### config.mk
export PLATFORM = ihp-sg13g2
export DESIGN_NAME = serial_compare_ctrl
export DESIGN_NICKNAME = d
export VERILOG_FILES = /design/src/rtl/serial_compare_ctrl.sv
export SDC_FILE = /design/constraint.sdc
export NUM_CORES = 1
export LEC_CHECK = 0
export BUFFER_PORTS_ARGS = -buffer_cell sg13g2_buf_2
export CORE_ASPECT_RATIO = 0.9
export CORE_MARGIN = 24
export CORE_UTILIZATION = 38
export DETAILED_ROUTE_END_ITERATION = 12
export GPL_ROUTABILITY_DRIVEN = 0
export PLACE_DENSITY = 0.66
export REMOVE_ABC_BUFFERS = 1
export SLEW_MARGIN = 20
export SYNTH_ARGS = -nofsm -noshare
export SYNTH_HDL_FRONTEND = slang
export SYNTH_SLANG_ARGS = --single-unit
### constraint.sdc
create_clock -name clk -period 4.1 [get_ports clk]
set_clock_uncertainty 0.05 [all_clocks]
set_input_delay 0.615 -clock clk [delete_from_list [all_inputs] [get_ports clk]]
set_output_delay 0.615 -clock clk [all_outputs]
set_load 0.05 [all_outputs]
### src/rtl/serial_compare_ctrl.sv
// -----------------------------------------------------------------------------
// serial_compare_ctrl
//
// Performs a WIDTH-bit magnitude compare by stepping the operand bits MSB-first
// through one external, combinational, cascadable 1-bit comparator slice. The
// cascade state (gt/eq/lt) is carried in registers between steps. Signed
// compares swap the operand bits on the MSB step only. With EARLY_EXIT=1 the
// walk stops on the first differing bit.
//
// Parameters
//   WIDTH       operand width in bits (>= 2)
//   EARLY_EXIT  1 = finish on the first unequal bit, 0 = always step WIDTH bits
//   CW          width of res_bits, derived from WIDTH
//
// Ports
//   clk, rst_n                 rising-edge clock, synchronous active-low reset
//   start_valid / start_ready  command handshake (ready only while idle)
//   op_a, op_b, is_signed      command payload, sampled at acceptance
//   slc_a, slc_b               bit pair presented to the slice
//   slc_gt_in/eq_in/lt_in      cascade inputs presented to the slice
//   slc_gt, slc_eq, slc_lt     slice cascade outputs (same-cycle combinational)
//   res_valid / res_ready      result handshake (valid held until taken)
//   res_gt, res_eq, res_lt     one-hot result: A>B, A==B, A<B
//   res_bits                   number of bit steps performed (1..WIDTH)
// -----------------------------------------------------------------------------
module serial_compare_ctrl #(
  parameter  int WIDTH      = 32,
  parameter  int EARLY_EXIT = 1,
  localparam int CW         = $clog2(WIDTH + 1)
) (
  input  logic             clk,
  input  logic             rst_n,

  input  logic             start_valid,
  output logic             start_ready,
  input  logic [WIDTH-1:0] op_a,
  input  logic [WIDTH-1:0] op_b,
  input  logic             is_signed,

  output logic             slc_a,
  output logic             slc_b,
  output logic             slc_gt_in,
  output logic             slc_eq_in,
  output logic             slc_lt_in,
  input  logic             slc_gt,
  input  logic             slc_eq,
  input  logic             slc_lt,

  output logic             res_valid,
  input  logic             res_ready,
  output logic             res_gt,
  output logic             res_eq,
  output logic             res_lt,
  output logic [CW-1:0]    res_bits
);

  localparam int         IW  = $clog2(WIDTH);
  localparam logic [IW-1:0] MSB = IW'(WIDTH - 1);

  typedef enum logic [1:0] {
    IDLE = 2'd0,
    RUN  = 2'd1,
    DONE = 2'd2
  } state_t;

  state_t          state;
  logic [WIDTH-1:0] a_q;
  logic [WIDTH-1:0] b_q;
  logic [IW-1:0]    idx_q;
  logic [CW-1:0]    steps_q;

  // Cascade registers; they feed the slice cascade inputs directly.
  logic gt_q;
  logic eq_q;
  logic lt_q;

  // Slice bit pair is registered: it is loaded with the bits for the step
  // about to run, so the slice sees glitch-free flop outputs.
  logic slc_a_q;
  logic slc_b_q;

  logic          res_gt_q;
  logic          res_eq_q;
  logic          res_lt_q;
  logic [CW-1:0] res_bits_q;

  logic          accept;
  logic          step_last;
  logic [IW-1:0] idx_dec;

  assign accept    = (state == IDLE) && start_valid;
  assign idx_dec   = idx_q - IW'(1);
  // The walk ends at bit 0, or as soon as the slice reports a difference
  // when early exit is enabled.
  assign step_last = (idx_q == '0) || ((EARLY_EXIT != 0) && !slc_eq);

  // NOTE: the operand registers carry no reset; they are only read while in
  // RUN, which can only be entered through an accept that loads them.
  always_ff @(posedge clk) begin
    if (accept) begin
      a_q <= op_a;
      b_q <= op_b;
    end
  end

  // NOTE: all sequential state uses non-blocking assignments so every branch
  // sees the pre-edge value of the registers it reads.
  always_ff @(posedge clk) begin
    if (!rst_n) begin
      state      <= IDLE;
      idx_q      <= MSB;
      steps_q    <= '0;
      gt_q       <= 1'b0;
      eq_q       <= 1'b1;
      lt_q       <= 1'b0;
      slc_a_q    <= 1'b0;
      slc_b_q    <= 1'b0;
      res_gt_q   <= 1'b0;
      res_eq_q   <= 1'b0;
      res_lt_q   <= 1'b0;
      res_bits_q <= '0;
    end else begin
      case (state)
        IDLE: begin
          if (start_valid) begin
            idx_q   <= MSB;
            steps_q <= '0;
            gt_q    <= 1'b0;
            eq_q    <= 1'b1;
            lt_q    <= 1'b0;
            // Signed compare swaps the sign bits, so a negative A against a
            // non-negative B resolves as "less than".
            slc_a_q <= is_signed ? op_b[WIDTH-1] : op_a[WIDTH-1];
            slc_b_q <= is_signed ? op_a[WIDTH-1] : op_b[WIDTH-1];
            state   <= RUN;
          end
        end

        RUN: begin
          if (step_last) begin
            res_gt_q   <= slc_gt;
            res_eq_q   <= slc_eq;
            res_lt_q   <= slc_lt;
            res_bits_q <= steps_q + CW'(1);
            // Return the slice interface to its idle pattern while the
            // result waits to be taken.
            idx_q      <= MSB;
            steps_q    <= '0;
            gt_q       <= 1'b0;
            eq_q       <= 1'b1;
            lt_q       <= 1'b0;
            slc_a_q    <= 1'b0;
            slc_b_q    <= 1'b0;
            state      <= DONE;
          end else begin
            gt_q    <= slc_gt;
            eq_q    <= slc_eq;
            lt_q    <= slc_lt;
            steps_q <= steps_q + CW'(1);
            idx_q   <= idx_dec;
            // Steps below the MSB are never swapped.
            slc_a_q <= a_q[idx_dec];
            slc_b_q <= b_q[idx_dec];
          end
        end

        DONE: begin
          if (res_ready) begin
            state <= IDLE;
          end
        end

        default: begin
          state <= IDLE;
        end
      endcase
    end
  end

  assign start_ready = (state == IDLE);
  assign res_valid   = (state == DONE);

  assign slc_a     = slc_a_q;
  assign slc_b     = slc_b_q;
  assign slc_gt_in = gt_q;
  assign slc_eq_in = eq_q;
  assign slc_lt_in = lt_q;

  assign res_gt   = res_gt_q;
  assign res_eq   = res_eq_q;
  assign res_lt   = res_lt_q;
  assign res_bits = res_bits_q;

endmodule

Word-level counts from Yosys, hierarchy flattened --
Index checks and enable logic that the tools add are counted.
Storage, ports and cells: register bits 91, bits of input ports 72, output and inout bits 16, logic and storage cells 61
Cells by class: $add $sub $neg 2, magnitude comparators 1, equality and inequality tests 5, multiplexer cells 30, reductions and logical operators 9
Operators with widths (number):
- 1-bit 2-to-1 mux | 13
- 6-bit 2-to-1 mux | 2
- 6-bit one-hot mux with 2 select lines | 1
- 1-bit binary-select mux with 5-bit select | 2
- 5-bit 2-to-1 mux | 2
- 1-bit one-hot mux with 2 select lines | 5
- 5-bit one-hot mux with 2 select lines | 1
- 6-bit by 1-bit adder with 6-bit output, second input constant | 1
- 5-bit by 6-bit less-than comparator with 1-bit output, second input constant | 1
- 2-bit 2-to-1 mux | 3
- 2-bit one-hot mux with 3 select lines | 1
- 5-bit zero test | 1
- 5-bit by 1-bit subtractor with 5-bit output, second input constant | 1
- 2-bit inequality test, second input constant | 2
- 2-bit AND reduction | 2
- 3-bit AND reduction | 1
- 2-bit by 1-bit equality test with 1-bit output, second input constant | 1
- 2-bit equality test, second input constant | 1
- 2-bit zero test | 1
- 2-bit by 1-bit inequality test with 1-bit output, second input constant | 1
- 2-bit nonzero test | 1
- 1-bit logical AND | 1
- 1-bit zero test | 1
- 1-bit logical OR | 1

Depth between registers and ports, before layout --
Gate-level depths: netlist (run 1).
depth in word-level cells 5, depth in mapped cells 10, depth with buffers taken out 6

Worst setup path after synthesis (run 1) --
Ideal clock, no wire load.
path kind input -> register, from in start_valid, to reg slc_b_q, in the netlist slc_b, library setup time 0.128 ns, arrival 1.222 ns, required time 3.922 ns, path slack 2.701 ns, stages on the path 6, buffers on the path 0, cell sequence nor2_1 -> nor2_2 -> o21ai_1 -> a21o_1 -> or4_1 -> o21ai_1
On the way: longest elaborated chain between the ends 2
RTL lines:
- start: declaration | RTL line 34 | input logic start_valid,
- 2-bit inequality test (no line)
- 2-bit AND reduction (no line)
- end signal: assignment | RTL line 134 | slc_b_q <= is_signed ? op_a[WIDTH-1] : op_b[WIDTH-1];
- end signal: assignment | RTL line 163 | slc_b_q <= b_q[idx_dec];
- end: declaration | RTL line 80 | logic slc_b_q;
Every way passes these cells. A chain may end at the register's enable or synchronous reset.

Worst setup path after layout (run 1) --
from reg idx_q[1], to reg slc_a_q, in the netlist slc_a
On the way: longest elaborated chain between the ends 5, elaborated cells between the ends (all ways) 7, those cells by class 1 x add/sub; 4 x mux; 2 x reduce/logical
RTL lines:
- start: declaration | RTL line 69 | logic [IW-1:0] idx_q;
- start signal: assignment | RTL line 160 | idx_q <= idx_dec;
- 5-bit by 1-bit subtractor with 5-bit output | RTL line 92 | assign idx_dec = idx_q - IW'(1);
- 1-bit binary-select mux with 5-bit select | RTL line 162 | slc_a_q <= a_q[idx_dec];
- 1-bit 2-to-1 mux (implied by the code) | RTL line 162
- 1-bit 2-to-1 mux * | RTL line 140 | if (step_last) begin
- 1-bit one-hot mux with 2 select lines * | RTL line 123 | case (state)
- end signal: assignment | RTL line 133 | slc_a_q <= is_signed ? op_b[WIDTH-1] : op_a[WIDTH-1];
- end signal: assignment | RTL line 162
- end: declaration | RTL line 79 | logic slc_a_q;
Mark *: on every way between the ends. The rest lies on a longest branch, timed or not. The select of a mux whose other input is x is not followed.

==> impl_metrics.env, run 1 <==
export IMPL_status="complete, but fails checks"
export IMPL_violations="max-fanout violations"
export IMPL_fin_nets=641
export IMPL_grt_max_degree=17
export IMPL_ys_ff_latch=90
export IMPL_cts_sinks=90
export IMPL_pre_cts_ws_ps=2260
export IMPL_diodes=0
export IMPL_cts_max_path_buffers=2
export IMPL_antenna_found_initial=0
export IMPL_antenna_left=0
export IMPL_gr_usage_all_layers_pct=5.64
export IMPL_dieArea_sq_um=37400
export IMPL_syn_cell_area_sq_um=8040
export IMPL_synth_yosys_warnings=1
export IMPL_p_sw_uw=393
export IMPL_synth_compound_area_share_pct=7.31
export IMPL_crit_family="buffers and inverters"
export IMPL_yosysMostFrequentCell="dfrbpq_1"
export IMPL_p_comb_share_pct=8.7
export IMPL_synthXorXnorAreaFrac_pct=1.08
export IMPL_pwr_share_clk_pct=35.4
export IMPL_initial_core_util_pct=39.7
export IMPL_drv_slew=0
export IMPL_post_route_period_util_pct=37.7
export IMPL_io_pins=88
export IMPL_via_per_inst=5.33
export IMPL_path_clk_slew_ps=30
export IMPL_arrival_ps=1660
export IMPL_drt_iter0_drc=131
export IMPL_drive_above_1_share_pct=18.3
export IMPL_grt_pass1_wl_mm=23.1
export IMPL_startpoint_type="register"
export IMPL_seqPwrFrac_pct=55.9
export IMPL_ys_top_cells_by_count="90 x dfrbpq_1, 75 x mux2_1, 30 x o21ai_1"
export IMPL_crit_path_max_fanout=7
export IMPL_synth_top_area_share_pct=54.8
export IMPL_fillers=1177
export IMPL_vias=3056
export IMPL_worst_slew_pin_slew_ps=274
export IMPL_switching_share_pct=16.3
export IMPL_path_class="register to register"
export IMPL_port_buffers=86
export IMPL_path_buf_inv=2
export IMPL_cts_htree_levels=4
export IMPL_die_w_um=201
export IMPL_cts_tree="built"
export IMPL_nWellTaps=0
export IMPL_drt_total_wl_mm=15.1
export IMPL_cts_root_buffer="buf_8"
export IMPL_rsz0062_at_grt="no"
export IMPL_setup_violations=0
export IMPL_tns_ps=0
export IMPL_p_per_area_nw_per_um2=239
export IMPL_synthMuxAreaShare_pct=20.2
export IMPL_synth_comb_area_leader="multiplexers"
export IMPL_dpl_hpwl_mm=12.4
export IMPL_wl_metal4_um=328
export IMPL_yosys_area_share_simple_pct=11.0
export IMPL_wl_metal3_mm=7.08
export IMPL_hold_class="register to register"
export IMPL_rows=35
export IMPL_max_slew_margin_pct=89.1
export IMPL_cp_data_required_time_ps=4210
export IMPL_finalCriticalPeriod_ps=1550
export IMPL_cap_violations=0
export IMPL_first_global_vias=3379
export IMPL_die_h_um=186
export IMPL_metal2Wirelength_mm=7.69
export IMPL_core_area_sq_um=20300
export IMPL_vdd_drop_max_mv=5.88
export IMPL_p_leak_nw=695
export IMPL_gr_total_overflow=0
export IMPL_cp_slowest_cell="mux4_1"
export IMPL_end_kind="register"
export IMPL_cts_resized=0
export IMPL_synth_cells=379
export IMPL_cts_inserted_buffers=17
export IMPL_wl_per_cell_um=26.3
export IMPL_path_cells="buf_1, buf_1, mux4_1, a221oi_1, a21oi_1, o21ai_1, a221oi_1"
export IMPL_whs_ps=243
export IMPL_hold_viol_final=0
export IMPL_synthTopCellsByArea="dfrbpq_1 55%, mux2_1 17%, o21ai_1 3.4%, mux4_1 3.3%, nand2_1 1.7%"
export IMPL_drv_fanout=1
export IMPL_synth_top_area_cell="dfrbpq_1"
export IMPL_internal_power_mw=2.02
export IMPL_yosysSeqAreaShare_pct=54.8
export IMPL_clock_latency_ps=300
export IMPL_yosys_most_used_dff="dfrbpq_1"
export IMPL_postCtsSetupRepairBufs=0
export IMPL_avgSynthCellArea_sq_um=21.2
export IMPL_synth_cell_type_count=34
export IMPL_utilization_pct=49.7
export IMPL_slowest_delay_ps=290
export IMPL_drc_errors=0
export IMPL_drtPass1Iterations=4
export IMPL_max_freq_mhz=647
export IMPL_hold_buffers=0
export IMPL_layout_setup_ws_ps=2550
export IMPL_syn2layout_area_growth_pct=25.3
## placed cells by master, fill, tap and decap left out
| cell type | n |
|---|---|
| tiehi | 91 |
| dfrbpq_1 | 90 |
| buf_2 | 86 |
| mux2_1 | 75 |
| o21ai_1 | 30 |
| buf_1 | 29 |
| nand2_1 | 19 |
| buf_16 | 16 |
| inv_1 | 15 |
| nor2b_1 | 14 |
| nand3_1 | 14 |
| and2_1 | 13 |
| nor2_1 | 11 |
| a22oi_1 | 10 |
| a21oi_1 | 9 |
| nor3_1 | 8 |
| nand2b_1 | 7 |
| mux4_1 | 7 |
| a221oi_1 | 6 |
| xnor2_1 | 4 |
| nand4_1 | 3 |
| a21o_1 | 3 |
| or4_1 | 2 |
| xor2_1 | 2 |
| or2_2 | 1 |
| or3_1 | 1 |
| and3_1 | 1 |
| or2_1 | 1 |
| nor2_2 | 1 |
| and4_1 | 1 |
| nand3b_1 | 1 |
| nor4_1 | 1 |
| buf_8 | 1 |
## final timing paths
check	slack (ps)	from	cells after the start	endpoint
worst min-delay path	240	res_eq	2	res_eq
worst max-delay path	2550	idx_q[1]	7	slc_a
worst max register to register	2550	idx_q[1]	7	slc_a
worst min register to register	240	res_eq	2	res_eq
## per-layer routing
layer   vias up  part of all wire [%]  global-route usage, %
Metal1     1716                     -                      -
Metal4        0                   2.2                  0.251
Metal2     1305                    51                   13.1
Metal3       35                    47                   9.59
Metal5        -                     0                      0
## cells by family (layout without fill, tap and decap cells)
| kind of cell | count (synthesis) | after routing |
|---|---|---|
| AOI/OAI and AO/OA | 58 | 58 |
| xor gates and xnor gates | 6 | 6 |
| muxes | 82 | 82 |
| DFF | 90 | 90 |
| other | 1 | 91 |
| buffers and inverters | 43 | 147 |
| and+or+nand+nor | 99 | 99 |
## area by class of cell
cell class	instances	area, sq um	share of cell area, %
clock inverters	6	32.7	0.324
inverters	9	49.0	0.486
multi-input cells	245	3180	31.6
flip-flops and latches	90	4410	43.8
clock buffers	17	749	7.44
repair buffers	115	991	9.83
tie cells	91	660	6.55
## power by group through the flow
stage	Clock, mW	Sequential [mW]	Combinational, mW
floorplan	0	1.35	0.161
global placement	0	1.36	0.207
detailed placement	0	1.36	0.210
CTS	0.873	1.35	0.212
global route	0.906	1.36	0.232
finish	0.853	1.35	0.210
## through the flow
step           std cells  area [sq um]  total power, mW
2_1_floorplan        435          8300             1.51
3_3_place_gp         550          9290             1.56
3_5_place_dp         550          9290             1.57
4_1_cts              573         10100             2.44
5_1_grt              573         10100             2.50
6_report             573         10100             2.41
## worst min-delay path, stage by stage, from the launching register on
cell and delay (ps):
dfrbpq_1 180, inv_1 40, a21oi_1 50
## sequential cells by signal, summed over array words and instances, names as in the netlist
name,cells
slc_b,1
res_bits,6
res_lt,1
a_q,32
steps_q,6
b_q,32
slc_gt_in,1
res_eq,1
slc_lt_in,1
res_gt,1
idx_q,5
state,2
slc_a,1
Note: power is estimated with default switching activity, not from simulation.
==> inputs of run 2 (changes only) <==
- clock period: 4.1 -> 1.44 ns (I/O delays scaled with it)
==> run 2 against run 1 <==
Compared with the run above: the flow still finishes with violations (max-fanout violations); critical path type unchanged; power rose to 2.9 times the previous value; critical path depth unchanged; critical endpoint is now slc_b; largest power group unchanged; clock power rose to 2.9 times the previous value; highest routed layer unchanged.
==> impl_metrics.env, run 2 (synthesis results as in run 1) <==
export IMPL_drive_above_1_share_pct=19.6
export IMPL_worst_slew_pin_slew_ps=302
export IMPL_pre_cts_ws_ps=44.6
export IMPL_core_area_sq_um=20300
export IMPL_rr_worst_depth=7
export IMPL_startpoint_type="register"
export IMPL_end_kind="register"
export IMPL_antenna_found_initial=0
export IMPL_hold_viol_final=0
export IMPL_cts_tree="built"
export IMPL_wl_per_cell_um=27.0
export IMPL_io_pins=88
export IMPL_via_per_inst=5.38
export IMPL_worstHoldStart="op_b[16]"
export IMPL_cts_htree_levels=4
export IMPL_vdd_drop_max_mv=9.82
export IMPL_status="complete, but fails checks"
export IMPL_final_cells=583
export IMPL_drtPass1Iterations=4
export IMPL_max_freq_mhz=745
export IMPL_dieArea_sq_um=37400
export IMPL_cap_violations=0
export IMPL_layout_setup_ws_ps=98.1
export IMPL_cp_data_required_time_ps=1560
export IMPL_mostFrequentLayoutCells="93 x buf_2, 91 x tiehi, 90 x dfrbpq_1, 75 x mux2_1, 31 x buf_1"
export IMPL_p_leak_nw=695
export IMPL_first_global_vias=3493
export IMPL_die_h_um=186
export IMPL_hold_class="primary input to register"
export IMPL_path_cells="buf_2, buf_1, mux2_1, mux4_1, nor3_1, or4_1, o21ai_1"
export IMPL_whs_path_depth=2
export IMPL_path_clk_slew_ps=30
export IMPL_grt_max_degree=17
export IMPL_gr_total_overflow=0
export IMPL_rsz0062_at_grt="no"
export IMPL_reg_top3="a_q: 32 flops, b_q: 32 flops"
export IMPL_antenna_left=0
export IMPL_die_w_um=201
export IMPL_cts_sinks=90
export IMPL_path_class="register to register"
export IMPL_wl_metal4_um=188
export IMPL_vias=3137
export IMPL_nWellTaps=0
export IMPL_syn2layout_area_growth_pct=26.5
export IMPL_port_buffers=86
export IMPL_cp_slowest_cell="dfrbpq_1"
export IMPL_initial_core_util_pct=39.7
export IMPL_p_per_area_nw_per_um2=678
export IMPL_violations="max-fanout violations"
export IMPL_wl_metal3_mm=7.34
export IMPL_max_slew_margin_pct=88.0
export IMPL_post_route_period_util_pct=93.2
export IMPL_postCtsSetupRepairBufs=0
export IMPL_setup_violations=0
export IMPL_reg2reg_setup_slack_ps=100
export IMPL_dpl_hpwl_mm=12.8
export IMPL_cts_inserted_buffers=17
export IMPL_r2r_start="idx_q[1]"
export IMPL_drt_total_wl_mm=15.7
export IMPL_diodes=0
export IMPL_drt_iter0_drc=125
export IMPL_gr_usage_all_layers_pct=5.85
export IMPL_drv_fanout=1
export IMPL_hold_buffers=0
export IMPL_utilization_pct=50.2
export IMPL_arrival_ps=1470
export IMPL_drc_errors=0
export IMPL_fin_nets=651
export IMPL_clock_latency_ps=300
export IMPL_cts_max_path_buffers=2
export IMPL_drv_slew=0
export IMPL_mostFrequentLayoutCell="buf_2"
export IMPL_grt_pass1_wl_mm=24.1
export IMPL_dp_cells=560
export IMPL_metal2Wirelength_mm=8.21
export IMPL_whs_ps=58.1
export IMPL_slowest_delay_ps=250
export IMPL_highest_layer="Metal4"
export IMPL_cts_root_buffer="buf_8"
export IMPL_rows=35
export IMPL_crit_path_max_fanout=8
export IMPL_r2r_end="slc_b"
export IMPL_holdPathEnd="b_q[16]"
export IMPL_finalPower_mw=6.90
export IMPL_finalCriticalPeriod_ps=1340
==> run 2: changes by cell type in the layout (fill, tap and decap cells not counted) <==
cell,delta
inv_2,+1
inv_1,-1
buf_1,+2
buf_4,+1
buf_2,+7
==> run 2: final cells by class <==
class                           count  area (sq um)
Timing Repair Buffer              125          1080
Tie cell                           91           660
Clock inverter                      6          32.7
Clock buffer                       17           749
Fill cell                        1153         10100
Multi-Input combinational cell    245          3180
Sequential cell                    90          4410
Inverter                            9          50.8
==> run 2: worst max path at each step <==
stage                     startpoint    end  slack, ps  cells past startpoint
after floorplan             state[1]  slc_b      -1300                      5
final                       idx_q[1]  slc_b        100                      7
after detailed placement    idx_q[1]  slc_b         40                      7
after CTS                   idx_q[1]  slc_b         40                      7
after global routing        idx_q[0]  slc_b          8                      7
after global placement      idx_q[1]  slc_b        110                      7
==> run 2: worst max-delay path: cells and delay by family, from the launching register on <==
family,cells,cell delay [ps]
AO/OA/AOI/OAI,1,80
multiplexers,2,300
AND/OR/NAND/NOR,2,260
flip-flops,1,250
buffers and inverters,2,280
==> run 2: power by group <==
group	switching, mW	internal [mW]
clock	0.771	1.67
combinational	0.253	0.351
sequential	0.119	3.73
==> run 2: repair_timing <==
action                                  in CTS  in global routing
hold endpoints to repair                     0                  0
resized for setup                            0                  3
endpoints found under the setup margin       0                  1
==> run 2: through the flow <==
step,setup TNS (ps),instance area (sq um)
finish,0,10200
global route,0,10200
CTS,0,10200
detailed placement,0,9380
global placement,0,9380
floorplan,-83290,8300
==> run 2: routing by layer <==
layer,global-route usage (%),vias up
Metal5,0,-
Metal4,0,0
Metal3,9.97,35
Metal2,13.8,1365
Metal1,-,1737
==> inputs of run 3 (changes only) <==
- ABC_AREA: not set -> 1
==> run 3 against run 2 <==
Compared with the run above: the flow still finishes with violations (max-fanout violations); utilization is 0.33 points higher; worst hold slack worse by 15 ps; cell area is 0.96% higher; maximum frequency is 0.58% lower; clock power hardly changed; final cell count is 15% higher; die area is 0.56% higher; critical endpoint is now slc_a; largest cell class unchanged.
==> impl_metrics.env, run 3 <==
export IMPL_status="complete, but fails checks"
export IMPL_violations="max-fanout violations"
export IMPL_ys_ff_latch=90
export IMPL_drc_errors=0
export IMPL_crit_top_cell="nand3_1"
export IMPL_fillers=1181
export IMPL_path_clk_slew_ps=30
export IMPL_wl_per_cell_um=23.8
export IMPL_synth_cells=467
export IMPL_fin_nets=741
export IMPL_synth_top_area_cell="dfrbpq_1"
export IMPL_postCtsSetupRepairBufs=0
export IMPL_diodes=0
export IMPL_hold_viol_final=0
export IMPL_max_freq_mhz=741
export IMPL_p_leak_nw=688
export IMPL_die_h_um=187
export IMPL_yosys_most_used_dff="dfrbpq_1"
export IMPL_max_slew_margin_pct=91.2
export IMPL_die_w_um=202
export IMPL_clock_latency_ps=300
export IMPL_gr_usage_all_layers_pct=5.89
export IMPL_yosysSeqAreaShare_pct=54.4
export IMPL_wl_metal3_mm=7.62
export IMPL_ys_top_cells_by_count="94 x nand2_1, 90 x dfrbpq_1, 49 x mux2_1"
export IMPL_syn2layout_area_growth_pct=26.8
export IMPL_dpl_hpwl_mm=13.2
export IMPL_hold_class="primary input to register"
export IMPL_drtPass1Iterations=4
export IMPL_utilization_pct=50.5
export IMPL_grt_max_degree=17
export IMPL_syn_cell_area_sq_um=8100
export IMPL_first_global_vias=3744
export IMPL_post_route_period_util_pct=93.7
export IMPL_path_buf_inv=1
export IMPL_crit_family="simple AND/OR/NAND/NOR gates"
export IMPL_reg_top3="a_q: 32 flops, b_q: 32 flops"
export IMPL_antenna_left=0
export IMPL_rsz0062_at_grt="no"
export IMPL_vdd_drop_max_mv=9.95
export IMPL_crit_path_max_fanout=8
export IMPL_dp_cells=650
export IMPL_avgSynthCellArea_sq_um=17.3
export IMPL_final_cells=673
export IMPL_rows=35
export IMPL_arrival_ps=1470
export IMPL_synthTopCellsByArea="dfrbpq_1 54%, mux2_1 11%, nand2_1 8.4%, a21oi_1 4.0%, nor2_1 3.1%"
export IMPL_core_area_sq_um=20300
export IMPL_synth_top_area_share_pct=54.4
export IMPL_drv_slew=0
export IMPL_drt_total_wl_mm=16.1
export IMPL_synth_yosys_warnings=1
export IMPL_vias=3441
export IMPL_finalPower_mw=6.94
export IMPL_worst_slew_pin_slew_ps=220
export IMPL_setup_violations=0
export IMPL_end_kind="register"
export IMPL_path_class="register to register"
export IMPL_yosysMostFrequentCell="nand2_1"
export IMPL_whs_ps=43.3
export IMPL_drt_iter0_drc=125
export IMPL_startpoint_type="register"
export IMPL_initial_core_util_pct=39.9
export IMPL_mostFrequentLayoutCell="nand2_1"
export IMPL_cts_resized=0
export IMPL_nWellTaps=0
export IMPL_via_per_inst=5.11
export IMPL_port_buffers=86
export IMPL_dieArea_sq_um=37700
export IMPL_antenna_found_initial=0
export IMPL_slowest_delay_ps=270
export IMPL_wl_metal4_um=280
export IMPL_cts_tree="built"
export IMPL_tns_ps=0
export IMPL_grt_pass1_wl_mm=24.7
export IMPL_cap_violations=0
export IMPL_drive_above_1_share_pct=20.1
export IMPL_hold_buffers=0
export IMPL_cp_slowest_cell="dfrbpq_1"
export IMPL_synth_cell_type_count=25
export IMPL_metal2Wirelength_mm=8.15
export IMPL_cts_max_path_buffers=2
export IMPL_path_cells="nand2_1, inv_1, a21oi_1, nand2_1, nand3_1, nand3_1, nand3_1, a21oi_1"
export IMPL_cts_sinks=90
export IMPL_p_per_area_nw_per_um2=675
export IMPL_gr_total_overflow=0
export IMPL_cp_data_required_time_ps=1560
export IMPL_mostFrequentLayoutCells="94 x nand2_1, 93 x buf_2, 91 x tiehi, 90 x dfrbpq_1, 49 x mux2_1"
export IMPL_cts_root_buffer="buf_8"
export IMPL_highest_layer="Metal4"
export IMPL_cts_inserted_buffers=17
export IMPL_cts_htree_levels=4
export IMPL_io_pins=88
export IMPL_finalCriticalPeriod_ps=1350
export IMPL_drv_fanout=1
[run 3: path summary, 6_finish.rpt]
kind	slack (ps)	from	to	depth (start not counted)
worst min register to register	240	res_bits[5]	res_bits[5]	2
worst min-delay path	40	op_b[15]	b_q[15]	3
worst max register to register	90	idx_q[0]	slc_a	8
worst max-delay path	90	idx_q[0]	slc_a	8
[run 3: layer usage]
layer   track usage, %  up-vias
Metal1               -     1907
Metal3            10.3       43
Metal4               0        0
Metal2            13.7     1491
Metal5               0        -
[run 3: area by class of cell]
cell class	count	area, sq um	share of cell area [%]
Clock buffer	17	749	7.30
Clock inverter	6	32.7	0.318
Inverter	41	236	2.30
Multi-Input combinational cell	308	3120	30.4
Sequential cell	90	4410	42.9
Tie cell	91	660	6.43
Timing Repair Buffer	120	1060	10.3
[run 3: report_power, final]
part	switching (mW)	internal, mW	total (mW)
Sequential	0.107	3.71	3.82
Clock	0.782	1.67	2.46
Combinational	0.330	0.327	0.657
Total	1.22	5.72	6.94
[run 3: kinds of logic (layout without fill, tap and decap cells)]
logic type | Yosys count | after routing | synth area share, %
xor gates and xnor gates | 6 | 6 | 1.08
AOI/OAI and AO/OA | 70 | 70 | 8.69
other | 1 | 91 | 0.0896
muxes | 49 | 49 | 11.0
DFF | 90 | 90 | 54.4
buffers and inverters | 68 | 184 | 6.97
and+or+nand+nor | 183 | 183 | 17.8
[run 3: worst reg2reg max path, stage delays in order, from the launching register on]
cell and delay (ps):
dfrbpq_1 270, nand2_1 190, inv_1 210, a21oi_1 110, nand2_1 50, nand3_1 110, nand3_1 60, nand3_1 90
a21oi_1 80
[run 3: stage by stage]
| step | setup WS, ps | instance area, sq um |
|---|---|---|
| final | 90.3 | 10300 |
| after global routing | 7.49 | 10300 |
| after global placement | 126 | 9490 |
| after CTS | 81.5 | 10300 |
| after detailed placement | 97.7 | 9490 |
| after floorplan | -1240 | 8420 |
